<file path="src/rtl/load_store_unit.sv">
// Data-memory load/store stage: turns one command into one or two aligned word bus
// transactions, places store bytes on their lanes and extends load results for rd.
module load_store_unit #(
  parameter bit ALLOW_MISALIGNED = 1'b1
) (
  input  logic        clk,
  input  logic        rst,
  input  logic        start,
  input  logic        is_store,
  input  logic [2:0]  size,
  input  logic [31:0] addr,
  input  logic [31:0] wdata,
  output logic        busy,
  output logic        done,
  output logic        err,
  output logic [31:0] load_data,
  output logic        bus_req,
  output logic        bus_we,
  output logic [31:0] bus_addr,
  output logic [3:0]  bus_wstrb,
  output logic [31:0] bus_wdata,
  input  logic [31:0] bus_rdata,
  input  logic        bus_ack
);

  // CAPT is the cycle between the last ack and done in which the load result is formed.
  typedef enum logic [2:0] {
    IDLE = 3'd0,
    REQ0 = 3'd1,
    REQ1 = 3'd2,
    CAPT = 3'd3,
    DONE = 3'd4
  } state_t;

  state_t      state_r, state_s;
  logic        store_r, store_s;
  logic [2:0]  size_r, size_s;
  logic [1:0]  off_r, off_s;
  logic [31:0] wdata_r, wdata_s;
  logic [31:0] r0_r, r0_s, r1_r, r1_s;
  logic [31:0] load_data_r, load_data_s;
  logic        done_r, done_s, err_r, err_s;
  logic        bus_req_r, bus_req_s, bus_we_r, bus_we_s;
  logic [31:0] bus_addr_r, bus_addr_s, bus_wdata_r, bus_wdata_s;
  logic [3:0]  bus_wstrb_r, bus_wstrb_s;

  logic [1:0]  lane_off_s;
  logic [2:0]  lane_size_s;
  logic [31:0] lane_data_s;
  logic [7:0]  mask_s;
  logic [63:0] data_s;
  logic [2:0]  span_s;
  logic        cross_s;
  logic        size_ok_s;
  logic [31:0] rd_s;

  function automatic logic [2:0] size_nbytes(input logic [2:0] sz);
    case (sz)
      3'b000, 3'b100: size_nbytes = 3'd1;
      3'b001, 3'b101: size_nbytes = 3'd2;
      3'b010:         size_nbytes = 3'd4;
      default:        size_nbytes = 3'd0;
    endcase
  endfunction

  function automatic logic [3:0] size_mask(input logic [2:0] sz);
    case (sz)
      3'b000, 3'b100: size_mask = 4'b0001;
      3'b001, 3'b101: size_mask = 4'b0011;
      3'b010:         size_mask = 4'b1111;
      default:        size_mask = 4'b0000;
    endcase
  endfunction

  function automatic logic [31:0] extend(input logic [2:0] sz, input logic [31:0] s);
    case (sz)
      3'b000:  extend = {{24{s[7]}}, s[7:0]};
      3'b100:  extend = {24'd0, s[7:0]};
      3'b001:  extend = {{16{s[15]}}, s[15:0]};
      3'b101:  extend = {16'd0, s[15:0]};
      default: extend = s;
    endcase
  endfunction

  // Lane placement uses the live inputs while accepting a command, latched copies after.
  always_comb begin
    lane_off_s  = (state_r == IDLE) ? addr[1:0] : off_r;
    lane_size_s = (state_r == IDLE) ? size      : size_r;
    lane_data_s = (state_r == IDLE) ? wdata     : wdata_r;
    mask_s      = {4'd0, size_mask(lane_size_s)} << lane_off_s;
    data_s      = {32'd0, lane_data_s} << {lane_off_s, 3'b000};
    span_s      = {1'b0, lane_off_s} + size_nbytes(lane_size_s);
    cross_s     = (span_s > 3'd4);
    size_ok_s   = (size_nbytes(lane_size_s) != 3'd0);
    rd_s        = 32'({r1_r, r0_r} >> {off_r, 3'b000});
  end

  // Next-state and next-output logic for the command sequencer.
  always_comb begin
    state_s     = state_r;
    store_s     = store_r;
    size_s      = size_r;
    off_s       = off_r;
    wdata_s     = wdata_r;
    r0_s        = r0_r;
    r1_s        = r1_r;
    load_data_s = load_data_r;
    done_s      = 1'b0;
    err_s       = 1'b0;
    bus_req_s   = bus_req_r;
    bus_we_s    = bus_we_r;
    bus_addr_s  = bus_addr_r;
    bus_wstrb_s = bus_wstrb_r;
    bus_wdata_s = bus_wdata_r;
    case (state_r)
      IDLE: begin
        if (start) begin
          store_s = is_store;
          size_s  = size;
          off_s   = addr[1:0];
          wdata_s = wdata;
          r1_s    = 32'd0;
          if (!size_ok_s || (cross_s && !ALLOW_MISALIGNED)) begin
            state_s = DONE;
            done_s  = 1'b1;
            err_s   = 1'b1;
          end else begin
            state_s     = REQ0;
            bus_req_s   = 1'b1;
            bus_we_s    = is_store;
            bus_addr_s  = {addr[31:2], 2'b00};
            bus_wstrb_s = is_store ? mask_s[3:0] : 4'b0000;
            bus_wdata_s = data_s[31:0];
          end
        end else begin
          state_s = IDLE;
        end
      end
      REQ0: begin
        if (bus_ack) begin
          r0_s      = bus_rdata;
          bus_req_s = 1'b0;
          state_s   = cross_s ? REQ1 : CAPT;
        end else begin
          state_s = REQ0;
        end
      end
      REQ1: begin
        // First REQ1 cycle is the mandatory req-low gap; bus_addr still holds word 0.
        if (!bus_req_r) begin
          bus_req_s   = 1'b1;
          bus_addr_s  = bus_addr_r + 32'd4;
          bus_wstrb_s = store_r ? mask_s[7:4] : 4'b0000;
          bus_wdata_s = data_s[63:32];
        end else if (bus_ack) begin
          r1_s      = bus_rdata;
          bus_req_s = 1'b0;
          state_s   = CAPT;
        end else begin
          state_s = REQ1;
        end
      end
      CAPT: begin
        state_s = DONE;
        done_s  = 1'b1;
        if (!store_r) begin
          load_data_s = extend(size_r, rd_s);
        end else begin
          load_data_s = load_data_r;
        end
      end
      DONE: begin
        state_s = IDLE;
      end
      default: begin
        state_s   = IDLE;
        bus_req_s = 1'b0;
      end
    endcase
  end

  // State and output registers; reset also abandons any outstanding bus request.
  always_ff @(posedge clk) begin
    if (!rst) begin
      state_r     <= IDLE;
      store_r     <= 1'b0;
      size_r      <= 3'd0;
      off_r       <= 2'd0;
      wdata_r     <= 32'd0;
      r0_r        <= 32'd0;
      r1_r        <= 32'd0;
      load_data_r <= 32'd0;
      done_r      <= 1'b0;
      err_r       <= 1'b0;
      bus_req_r   <= 1'b0;
      bus_we_r    <= 1'b0;
      bus_addr_r  <= 32'd0;
      bus_wstrb_r <= 4'd0;
      bus_wdata_r <= 32'd0;
    end else begin
      state_r     <= state_s;
      store_r     <= store_s;
      size_r      <= size_s;
      off_r       <= off_s;
      wdata_r     <= wdata_s;
      r0_r        <= r0_s;
      r1_r        <= r1_s;
      load_data_r <= load_data_s;
      done_r      <= done_s;
      err_r       <= err_s;
      bus_req_r   <= bus_req_s;
      bus_we_r    <= bus_we_s;
      bus_addr_r  <= bus_addr_s;
      bus_wstrb_r <= bus_wstrb_s;
      bus_wdata_r <= bus_wdata_s;
    end
  end

  assign busy      = (state_r != IDLE);
  assign done      = done_r;
  assign err       = err_r;
  assign load_data = load_data_r;
  assign bus_req   = bus_req_r;
  assign bus_we    = bus_we_r;
  assign bus_addr  = bus_addr_r;
  assign bus_wstrb = bus_wstrb_r;
  assign bus_wdata = bus_wdata_r;

endmodule
</file>
<file path="config.mk">
export PLATFORM = ihp-sg13g2
export DESIGN_NAME = load_store_unit
export DESIGN_NICKNAME = d
export VERILOG_FILES = /design/src/rtl/load_store_unit.sv
export SDC_FILE = /design/constraint.sdc
export NUM_CORES = 1
export LEC_CHECK = 0
export BUFFER_PORTS_ARGS = -buffer_cell sg13g2_buf_2
export CAP_MARGIN = 40
export CORE_MARGIN = 30
export CORE_UTILIZATION = 58
export CTS_CLUSTER_SIZE = 4
export DETAILED_ROUTE_END_ITERATION = 10
export HOLD_SLACK_MARGIN = 0.06
export PLACE_DENSITY = 0.89
export SYNTH_ARGS = -nofsm -noshare
export SYNTH_HDL_FRONTEND = slang
export SYNTH_SLANG_ARGS = --single-unit
</file>
<file path="constraint.sdc">
create_clock -name clk -period 1.4 [get_ports clk]
set_input_delay 0.07 -clock clk [delete_from_list [all_inputs] [get_ports clk]]
set_output_delay 0.07 -clock clk [all_outputs]
set_load 0.05 [all_outputs]
</file>
Yosys cells after proc, flatten, opt, wreduce, memory -nomap -nowiden. Cells that the tools add are included.

Flip-flop bits (word level): 209. Input bits: 104. Logic and storage cells: 97.

$add $sub $neg: 2. Magnitude comparators: 1. Equal/unequal tests: 17. Shift operators: 3. Muxes and demuxes: 40. Bitwise gates (word level): 2. Reduce and logical (&&, ||, !) cells: 17.

Operators by type and width (number): 32-bit two-way mux (10); 32-bit one-hot mux with 2 select lines (3); 32-bit one-hot mux with 4 select lines (1); 32-bit by 5-bit left shift with 64-bit output (1); 64-bit by 5-bit >> shifter with 32-bit output (1); 32-bit by 3-bit adder with 32-bit output (second input constant) (1); 4-bit two-way mux (5); 3-bit equality test (second input constant) (5); 3-bit two-way mux (4); 2-bit != test (second input constant) (6); 3-bit one-hot mux with 4 select lines (1); 4-bit one-hot mux with 3 select lines (1); 4-bit AND reduction (3); 3-bit by 1-bit equality test with 1-bit output (second input constant) (3); 3-bit by 2-bit equality test with 1-bit output (second input constant) (3); 3-bit logical NOT (3); 1-bit two-way mux (9); 3-bit one-hot mux with 3 select lines (1); 4-bit one-hot mux with 2 select lines (1); 2-bit AND reduction (4); 4-bit by 2-bit left shift with 8-bit output (1); 3-bit nonzero test (2); 2-bit OR reduction (3); 2-bit two-way mux (2); other kinds (7) (8).

Longest topological paths before layout. Gate-level depths: netlist of run 1.

Depth in word-level cells: 10. Gate-level depth with buffers: 9. Mapped depth without buffers: 6.

Least setup slack after synthesis of run 1. OpenSTA, ideal clock, no wires.

Kind: flip-flop to flip-flop. Start: reg bus_addr_r[2] (netlist: bus_addr[2]). End: reg bus_addr_r[30] (netlist: bus_addr[30]). Arrival time: 1300 ps. Slack: -26 ps. Cell stages (with the launch flop): 9. Path buffers: 3. Clock period less this slack: 1426 ps. Cell sequence: dfrbpq_1 > buf_2 > nand3_1 > buf_2 > nor4_2 > and2_1 > buf_1 > mux2_1 > a21oi_1.

Word-level cells in the longest chain between the ends: 3.

Ends and longest elaborated chain: from (decl) (line 44) `logic [31:0] bus_addr_r, bus_addr_s, bus_wdata_r, bus_wdata_s;`; from (signal assigned) (line 213) `bus_addr_r <= bus_addr_s;`; 32-bit by 3-bit adder with 32-bit output (line 152) `bus_addr_s = bus_addr_r + 32'd4;`; 32-bit two-way mux (line 150) `if (!bus_req_r) begin`; 32-bit one-hot mux with 2 select lines (line 115) `case (state_r)`.

No other way between the ends. The select of a mux whose other input is x is not followed. A chain may end at the register's enable or synchronous reset.

Final worst setup path of run 1.
Start: reg state_r[1]. End: reg bus_wdata_r[24] (netlist: bus_wdata[24]).

Word-level cells in the longest chain between the ends: 8. Elaborated cells between the ends (all ways): 24.

Ends and longest elaborated chain: from (decl) (line 35) `state_t state_r, state_s;`; from (signal assigned) (line 201) `state_r <= state_s;`; 3-bit logical NOT; 3-bit two-way mux (line 88) `lane_size_s = (state_r == IDLE) ? size : size_r;`; 3-bit by 1-bit equality test with 1-bit output, or another cell as far along (line 58) `case (sz)`; 2-bit OR reduction (line 58); 3-bit one-hot mux with 3 select lines (line 58); 3-bit nonzero test (line 94) `size_ok_s = (size_nbytes(lane_size_s) != 3'd0);`; 2-bit != test (no source line); 4-bit AND reduction (no source line); to (signal assigned) (line 215) `bus_wdata_r <= bus_wdata_s;`; to (decl) (line 44).

Parallel ways exist; a longest one is shown, timed or not. The select of a mux whose other input is x is not followed.

==> results.toml, run 1 <==
[clock_network]
ctsHtreeMaxLevel = 5
cts_buffers = 49
cts_root_buf = "buf_8"
clk_path_buf_depth = 3
clock_latency_ns = 0.38
path_clk_slew_ns = 0.03
cts.sinks = 199
cts_tree = "done"

[sta]
finalCritPeriodShare_pct = 111.8
drv_slew = 0
finalClockSkew_ns = 0.01072
worst_pin_slew_ns = 0.3385
relSlewSlack_pct = 86.50
fin_ws_ns = -0.1653
rsz0062_at_grt = "true"
timing.fmax_mhz = 638.9
hold_violations = 0
period_minus_slack_ns = 1.565
setup_viol = 22
drv_fanout = 1
fin_setup_tns_ns = -0.6580

[pwr]
ir_worst_vdd_uv = 15430
p_leak_nw = 739.0
powerDensity_nw_per_um2 = 598.4
p_total_w = 0.01771

[setup_path]
worstPathBufferInverterCount = 5
crit_chain = "nor3_2 > buf_1 > buf_2 > nand3_1 > a221oi_1 > buf_4 > buf_1 > buf_1 > a22oi_1 > nand2_1"
cp.depth = 10
end_kind = "register"
crit_type = "reg -> reg"
slowest_delay_ns = 0.21
crit_fanout = 5
required_ns = 1.65
cp_top_family = "buffers and inverters"
crit_arrival_ns = 1.82
reg2reg_depth = 10
critPathMostFrequentCell = "buf_1"
cp_slowest_cell = "dfrbpq_1"
cp-start-kind = "register"

[floorplan]
io_pins = 209
dieWidth_um = 253.3
rows = 51
start_util_pct = 58.28
die_area_sq_um = 64180
coreArea_sq_um = 37200
n_tap_cell = 0
fp.dieH_um = 253.3

[place]
place_area_sq_um = 25710
dp_hpwl_mm = 45.69
place_inst = 1823
portBuffers = 206
place_congestion = 0.5564

[synthesis]
yosysMostFrequentCell = "nand2_1"
ys_seq_elements = 199
synth_top_area_share_pct = 44.97
yosys.area.top_type = "dfrbpq_1"
ys_types = 35
ys_seq_area_share_pct = 44.97
synth_flop_cell = "dfrbpq_1"
synth_cells = 1335
yosysWarnings = 1
synth_area_sq_um = 21680
yosys-top-cells-count = "nand2_1, dfrbpq_1, a21oi_1, nand3_1, mux2_1"
yosys-top-cells-area = "dfrbpq_1, a21oi_1, mux2_1"
avgSynthCellArea_sq_um = 16.24

[routing]
ant_nets = 0
routed_wl_mm = 70.36
drt-initial-drc-count = 1732
firstDrtPassIters = 5
drt-vias-per-instance = 6.881
avgRoutedWirePerCell_um = 34.97
dr_total_vias = 13844
drc = 0

[hold_path]
hp-class = "in -> reg"
holdPathStages = 4

[global_route]
grt_max_degree = 17
antenna_found_initial = 0
grt_usage_pct = 13.50
grt_overflow = 0
grt_pass1_vias = 12924
grt_pass1_wl_mm = 99.65

[final_layout]
final_nets = 2109
diodes = 0
stdcell_count = 2012
syn_to_final_growth_pct = 36.49
fin_area_sq_um = 29590
layout-drive-gt1-share_pct = 19.38

[run]
max-cap-violations = 0

[run_status]
outcome = "complete, but fails checks"
failed_checks = "max-fanout violations, negative setup slack"
[power breakdown]
group | internal (W) | switching (W) | total, W
Combinational | 0.00171 | 0.00214 | 0.00385
Clock | 0.00343 | 0.00191 | 0.00534
Sequential | 0.00824 | 0.000272 | 0.00852
[layer usage]
metal	vias to the layer above	global-route usage, %	wire (um)
Metal5	-	0	251
Metal1	6066	-	-
Metal4	47	3.284	10360
Metal2	6469	34.67	33280
Metal3	1262	18.21	26460
[what timing repair did]
item                                   4_1_cts  5_1_grt
resized for setup                           14       61
setup buffers                                4       27
setup endpoints to repair                   31      135
cloned                                       0        0
endpoints found under the hold margin      142        0
hold buffers                               101        0
pin swaps                                    3       26
[flip-flops by register name, summed over array words and instances (netlist names), 2 cells and up]
register / cells
bus_addr: 30
bus_wdata: 32
bus_wstrb: 4
load_data: 32
off_r: 2
r0_r: 32
r1_r: 24
size_r: 3
state_r: 3
wdata_r: 32
[path summary, 6_finish.rpt]
kind,from,end,slack [ns]
max,state_r[1],bus_wdata[24],-0.17
min,addr[1],off_r[1],0.11
max reg2reg,state_r[1],bus_wdata[24],-0.17
min reg2reg,bus_wdata[24],bus_wdata[24],0.29
[stage by stage]
step,hold slack [ns],util (%),setup WS (ns)
global placement,0.2411,69.09,0.06800
floorplan,0.1758,-,0.008268
CTS,0.06070,77.97,-0.01823
global route,0.08990,79.55,-0.2238
finish,0.1103,79.55,-0.1653
detailed placement,0.2458,69.11,-0.05626
[cells in the final DEF, fill, tap and decap left out, types with 12 or more instances in the layout]
cell type	synthesis	routed
and3_1	12	12
nand4_1	15	15
buf_8	4	56
a22oi_1	27	27
inv_1	18	25
nor3_1	17	15
dfrbpq_1	199	191
nor2_1	37	36
tiehi	1	199
and2_1	23	21
a21o_1	14	14
buf_16	0	19
o21ai_1	79	79
or2_1	16	16
buf_2	45	267
dlygate4sd3_1	0	101
a221oi_1	17	17
nand3_1	108	108
nand2b_1	35	35
buf_1	77	151
mux2_1	89	89
mux4_1	32	32
a21oi_1	195	194
nand2_1	214	211
buf_4	13	16
[tightest hold or removal path, cell delays in order]
cell	delay, ns
buf_2	0.09
inv_1	0.10
mux2_1	0.14
nor2_1	0.04
[kinds of logic (layout without fill, tap and decap cells)]
family	after synthesis	after routing	share of synthesized area, %
other cells	2	201	0.06695
mux	121	121	13.07
buf+inv	158	636	6.252
flops	199	199	44.97
simple gates	523	523	20.86
compound gates	332	332	14.78
[area by class of cell]
| type | instances | area [sq um] |
|---|---|---|
| multi-input cells | 976 | 10630 |
| flip-flops and latches | 199 | 9763 |
| fillers | 1314 | 7608 |
| repair buffers | 559 | 6064 |
| clock buffers | 51 | 1519 |
| tie cells | 201 | 1459 |
| inverters | 19 | 116.1 |
| clock inverters | 7 | 38.10 |
No activity file was read; power rests on OpenSTA's default activity.
==> inputs of run 2 (changes only) <==
- CORE_MARGIN: 30 -> 20
==> results.toml, run 2 (same netlist as run 1, synthesis figures left out) <==
[run_status]
outcome = "complete, but fails checks"
failed_checks = "max-fanout violations"

[setup_path]
crit_fanout = 8
cp-start-kind = "register"
crit_arrival_ns = 1.64
end_kind = "register"
crit_type = "reg -> reg"
required_ns = 1.64

[routing]
wl_metal3_mm = 25.90
drt-initial-drc-count = 1413
avgRoutedWirePerCell_um = 33.27
wl_metal4_mm = 8.067
wl_metal2_mm = 31.70
routed_wl_mm = 65.87
ant_nets = 0
dr_total_vias = 13405
firstDrtPassIters = 5
drc = 0
drt-vias-per-instance = 6.770

[global_route]
grt_pass1_wl_mm = 97.11
grt_pass1_vias = 12814
grt_max_degree = 17
grt_usage_pct = 15.50
antenna_found_initial = 0
grt_overflow = 0

[clock_network]
ctsHtreeMaxLevel = 5
cts_tree = "done"
cts_root_buf = "buf_8"
cts_buffers = 49
path_clk_slew_ns = 0.04
clock_latency_ns = 0.38
clk_path_buf_depth = 3
cts.sinks = 199

[pwr]
powerDensity_nw_per_um2 = 602.1
p_leak_nw = 716.5
ir_worst_vdd_uv = 20930

[floorplan]
coreArea_sq_um = 36470
fp.dieH_um = 233.3
n_tap_cell = 0
dieWidth_um = 233.3
io_pins = 209
rows = 50
start_util_pct = 59.45
die_area_sq_um = 54450

[final_layout]
layout-drive-gt1-share_pct = 18.54
diodes = 0
syn_to_final_growth_pct = 34.09
fin_area_sq_um = 29070
final_nets = 2077
stdcell_count = 1980
layout_commonest_cell = "buf_2"
layout_common_cells = "buf_2, nand2_1, tiehi, a21oi_1, dfrbpq_1"

[place]
place_area_sq_um = 25600
place_congestion = 0.5581
portBuffers = 206
post-place-ws_ns = 0.01445
place_inst = 1809
dp_hpwl_mm = 43.62

[sta]
fin_hold_ws_ns = 0.2458
worst_pin_slew_ns = 0.3687
finalCritPeriodShare_pct = 99.93
drv_fanout = 1
fin_ws_ns = 0.001037
fin_setup_tns_ns = 0
finalClockSkew_ns = 0.01053
relSlewSlack_pct = 85.30
period_minus_slack_ns = 1.399
timing.fmax_mhz = 714.8
hold_violations = 0
drv_slew = 0
setup_viol = 0

[run]
max-cap-violations = 0

[hold_path]
hp-class = "in -> reg"
[run 2: changes by cell type in the layout (fill, tap and decap cells not counted), sizes merged]
cell / previous run / this run
dlygate4sd3: 101 / 102
buf: 509 / 476
[run 2: repair_timing]
| action | 4_1_cts | 5_1_grt |
|---|---|---|
| hold buffers | 102 | 0 |
| setup endpoints to repair | 3 | 147 |
| setup buffers | 1 | 10 |
| resized for setup | 7 | 37 |
| pin swaps | 1 | 11 |
| endpoints found under the hold margin | 137 | 0 |
[run 2: area by class of cell]
type	count	area (sq um)
Clock buffer	51	1519
Timing Repair Buffer	527	5565
Fill cell	1278	7399
Clock inverter	7	38.10
Tie cell	201	1459
Inverter	19	108.9
Sequential cell	199	9769
Multi-Input combinational cell	976	10610
[run 2: path summary, 6_finish.rpt]
check	slack (ns)	endpoint	startpoint	cells past startpoint
worst max-delay path	0.001	load_data[9]	off_r[0]	6
worst min-delay path	0.25	r0_r[30]	bus_rdata[30]	4
worst max register to register	0.001	load_data[9]	off_r[0]	6
worst min register to register	0.28	bus_wdata[27]	bus_wdata[27]	2
[run 2: per-stage QoR]
stage	util, %	power, W
finish	79.71	0.01750
global route	79.71	0.01792
CTS	79.13	0.01715
detailed placement	70.21	0.01172
global placement	70.21	0.01163
floorplan	-	0.01072
[run 2: metal layers]
metal / vias up / GRT usage [%] / part of all wire, %
Metal5: - / 0.05073 / 0.31
Metal4: 35 / 2.891 / 12
Metal3: 1049 / 21.38 / 39
Metal2: 6315 / 40.15 / 48
Metal1: 6006 / - / -
[run 2: report_power, final]
group / switching [W] / internal, W
Sequential: 0.000277 / 0.00825
Clock: 0.00191 / 0.00343
Combinational: 0.00207 / 0.00157
[run 2: critical path, cell delays in order, from the launching register on]
cell and delay (ns):
dfrbpq_2 0.25, buf_2 0.15, buf_8 0.12, buf_2 0.23, mux4_1 0.37, nand2_1 0.07
a21oi_1 0.06
==> inputs of run 3 (changes only) <==
- CORE_ASPECT_RATIO: default -> 0.9
==> results.toml, run 3 (same netlist as run 1, synthesis figures left out) <==
[sta]
period_minus_slack_ns = 1.403
fin_setup_tns_ns = -0.002823
fin_ws_ns = -0.002823
drv_slew = 0
relSlewSlack_pct = 88.18
setup_viol = 1
finalClockSkew_ns = 0.01142
finalCritPeriodShare_pct = 100.2
timing.fmax_mhz = 712.8
worst_pin_slew_ns = 0.2963
drv_fanout = 1
hold_violations = 0
rsz0062_at_grt = "true"

[floorplan]
coreArea_sq_um = 36160
n_tap_cell = 0
start_util_pct = 59.96
rows = 47
io_pins = 209
die_area_sq_um = 54470
fp.dieH_um = 223.4
dieWidth_um = 243.8

[pwr]
ir_worst_vdd_uv = 9572
p_total_w = 0.01752
p_leak_nw = 688.5
powerDensity_nw_per_um2 = 602.0

[routing]
wl_metal2_mm = 31.48
drt-vias-per-instance = 6.865
highest-signal-layer = "Metal5"
ant_nets = 0
wl_metal3_mm = 26.50
dr_total_vias = 13682
drt-initial-drc-count = 1428
routed_wl_mm = 67.64
wl_metal4_mm = 9.426
firstDrtPassIters = 5
drc = 0
avgRoutedWirePerCell_um = 33.94

[setup_path]
cp_slowest_cell = "a21oi_1"
crit_arrival_ns = 1.61
cp-start-kind = "register"
crit_type = "reg -> reg"
crit_fanout = 8
slowest_delay_ns = 0.21
crit_chain = "nor3_2 > buf_8 > buf_2 > buf_1 > nand3_1 > a21oi_1"
end_kind = "register"
required_ns = 1.61

[run]
max-cap-violations = 0

[global_route]
grt_overflow = 0
grt_max_degree = 17
grt_usage_pct = 15.57
grt_pass1_wl_mm = 97.34
grt_pass1_vias = 12734
antenna_found_initial = 0

[final_layout]
diodes = 0
final_nets = 2089
layout-drive-gt1-share_pct = 17.76
layout_common_cells = "buf_2, nand2_1, tiehi, a21oi_1, dfrbpq_1"
syn_to_final_growth_pct = 34.22
fin_area_sq_um = 29100
stdcell_count = 1993
layout_commonest_cell = "buf_2"

[run_status]
failed_checks = "max-fanout violations, negative setup slack"
outcome = "complete, but fails checks"

[clock_network]
cts_root_buf = "buf_8"
cts_buffers = 49
clk_path_buf_depth = 3
cts_tree = "done"
cts.sinks = 199
path_clk_slew_ns = 0.04
clock_latency_ns = 0.38
ctsHtreeMaxLevel = 5

[place]
place_inst = 1817
place_area_sq_um = 25560
dp_hpwl_mm = 44.12
portBuffers = 206
place_congestion = 0.5437

[hold_path]
hp-class = "in -> reg"
==> run 3: per-layer routing <==
layer | up-vias | global-route usage [%]
Metal5 | - | 0
Metal4 | 28 | 2.923
Metal3 | 1236 | 21.93
Metal2 | 6396 | 39.38
Metal1 | 6022 | -
==> run 3: cell type report <==
class / instances / area [sq um]
clock buffers: 52 / 1526
multi-input cells: 976 / 10600
tie cells: 201 / 1459
fillers: 1270 / 7058
flip-flops and latches: 199 / 9769
inverters: 19 / 108.9
clock inverters: 7 / 38.10
repair buffers: 539 / 5601
==> run 3: repair_timing <==
action / in CTS / in global routing
gates resized for setup: 6 / 37
hold buffers: 103 / 0
setup buffers: 0 / 14
pin swaps: 0 / 18
endpoints found under the hold margin: 141 / 0
setup endpoints to repair: 12 / 105
==> run 3: worst paths after layout <==
| path | startpoint | endpoint | slack, ns | cells past startpoint |
|---|---|---|---|---|
| max reg2reg | state_r[1] | wdata_r[3] | -0.003 | 6 |
| max | state_r[1] | wdata_r[3] | -0.003 | 6 |
| min | bus_rdata[26] | r0_r[26] | 0.25 | 4 |
| min reg2reg | bus_wdata[27] | bus_wdata[27] | 0.28 | 2 |
==> run 3: where the power goes <==
part           switching, W  total (W)  internal, W
registers          0.000272    0.00852      0.00825
clock network       0.00191    0.00534      0.00344
logic               0.00211    0.00366      0.00155
total               0.00429     0.0175       0.0132
==> run 3: critical path, delay by kind of cell (launching register included) <==
kind,cells,cell delay [ns]
AND/OR/NAND/NOR,2,0.35
buffers and inverters,3,0.48
AO/OA/AOI/OAI,1,0.21
flip-flops,1,0.20
==> run 3: per-stage QoR <==
| stage | setup WS [ns] | hold slack [ns] | utilization [%] |
|---|---|---|---|
| detailed placement | -0.06819 | 0.2500 | 70.69 |
| finish | -0.002823 | 0.2472 | 80.48 |
| CTS | 0.001605 | 0.1856 | 79.70 |
| global route | -0.05040 | 0.2252 | 80.48 |
| floorplan | 0.008268 | 0.1758 | - |
| global placement | 0.02420 | 0.2399 | 70.69 |
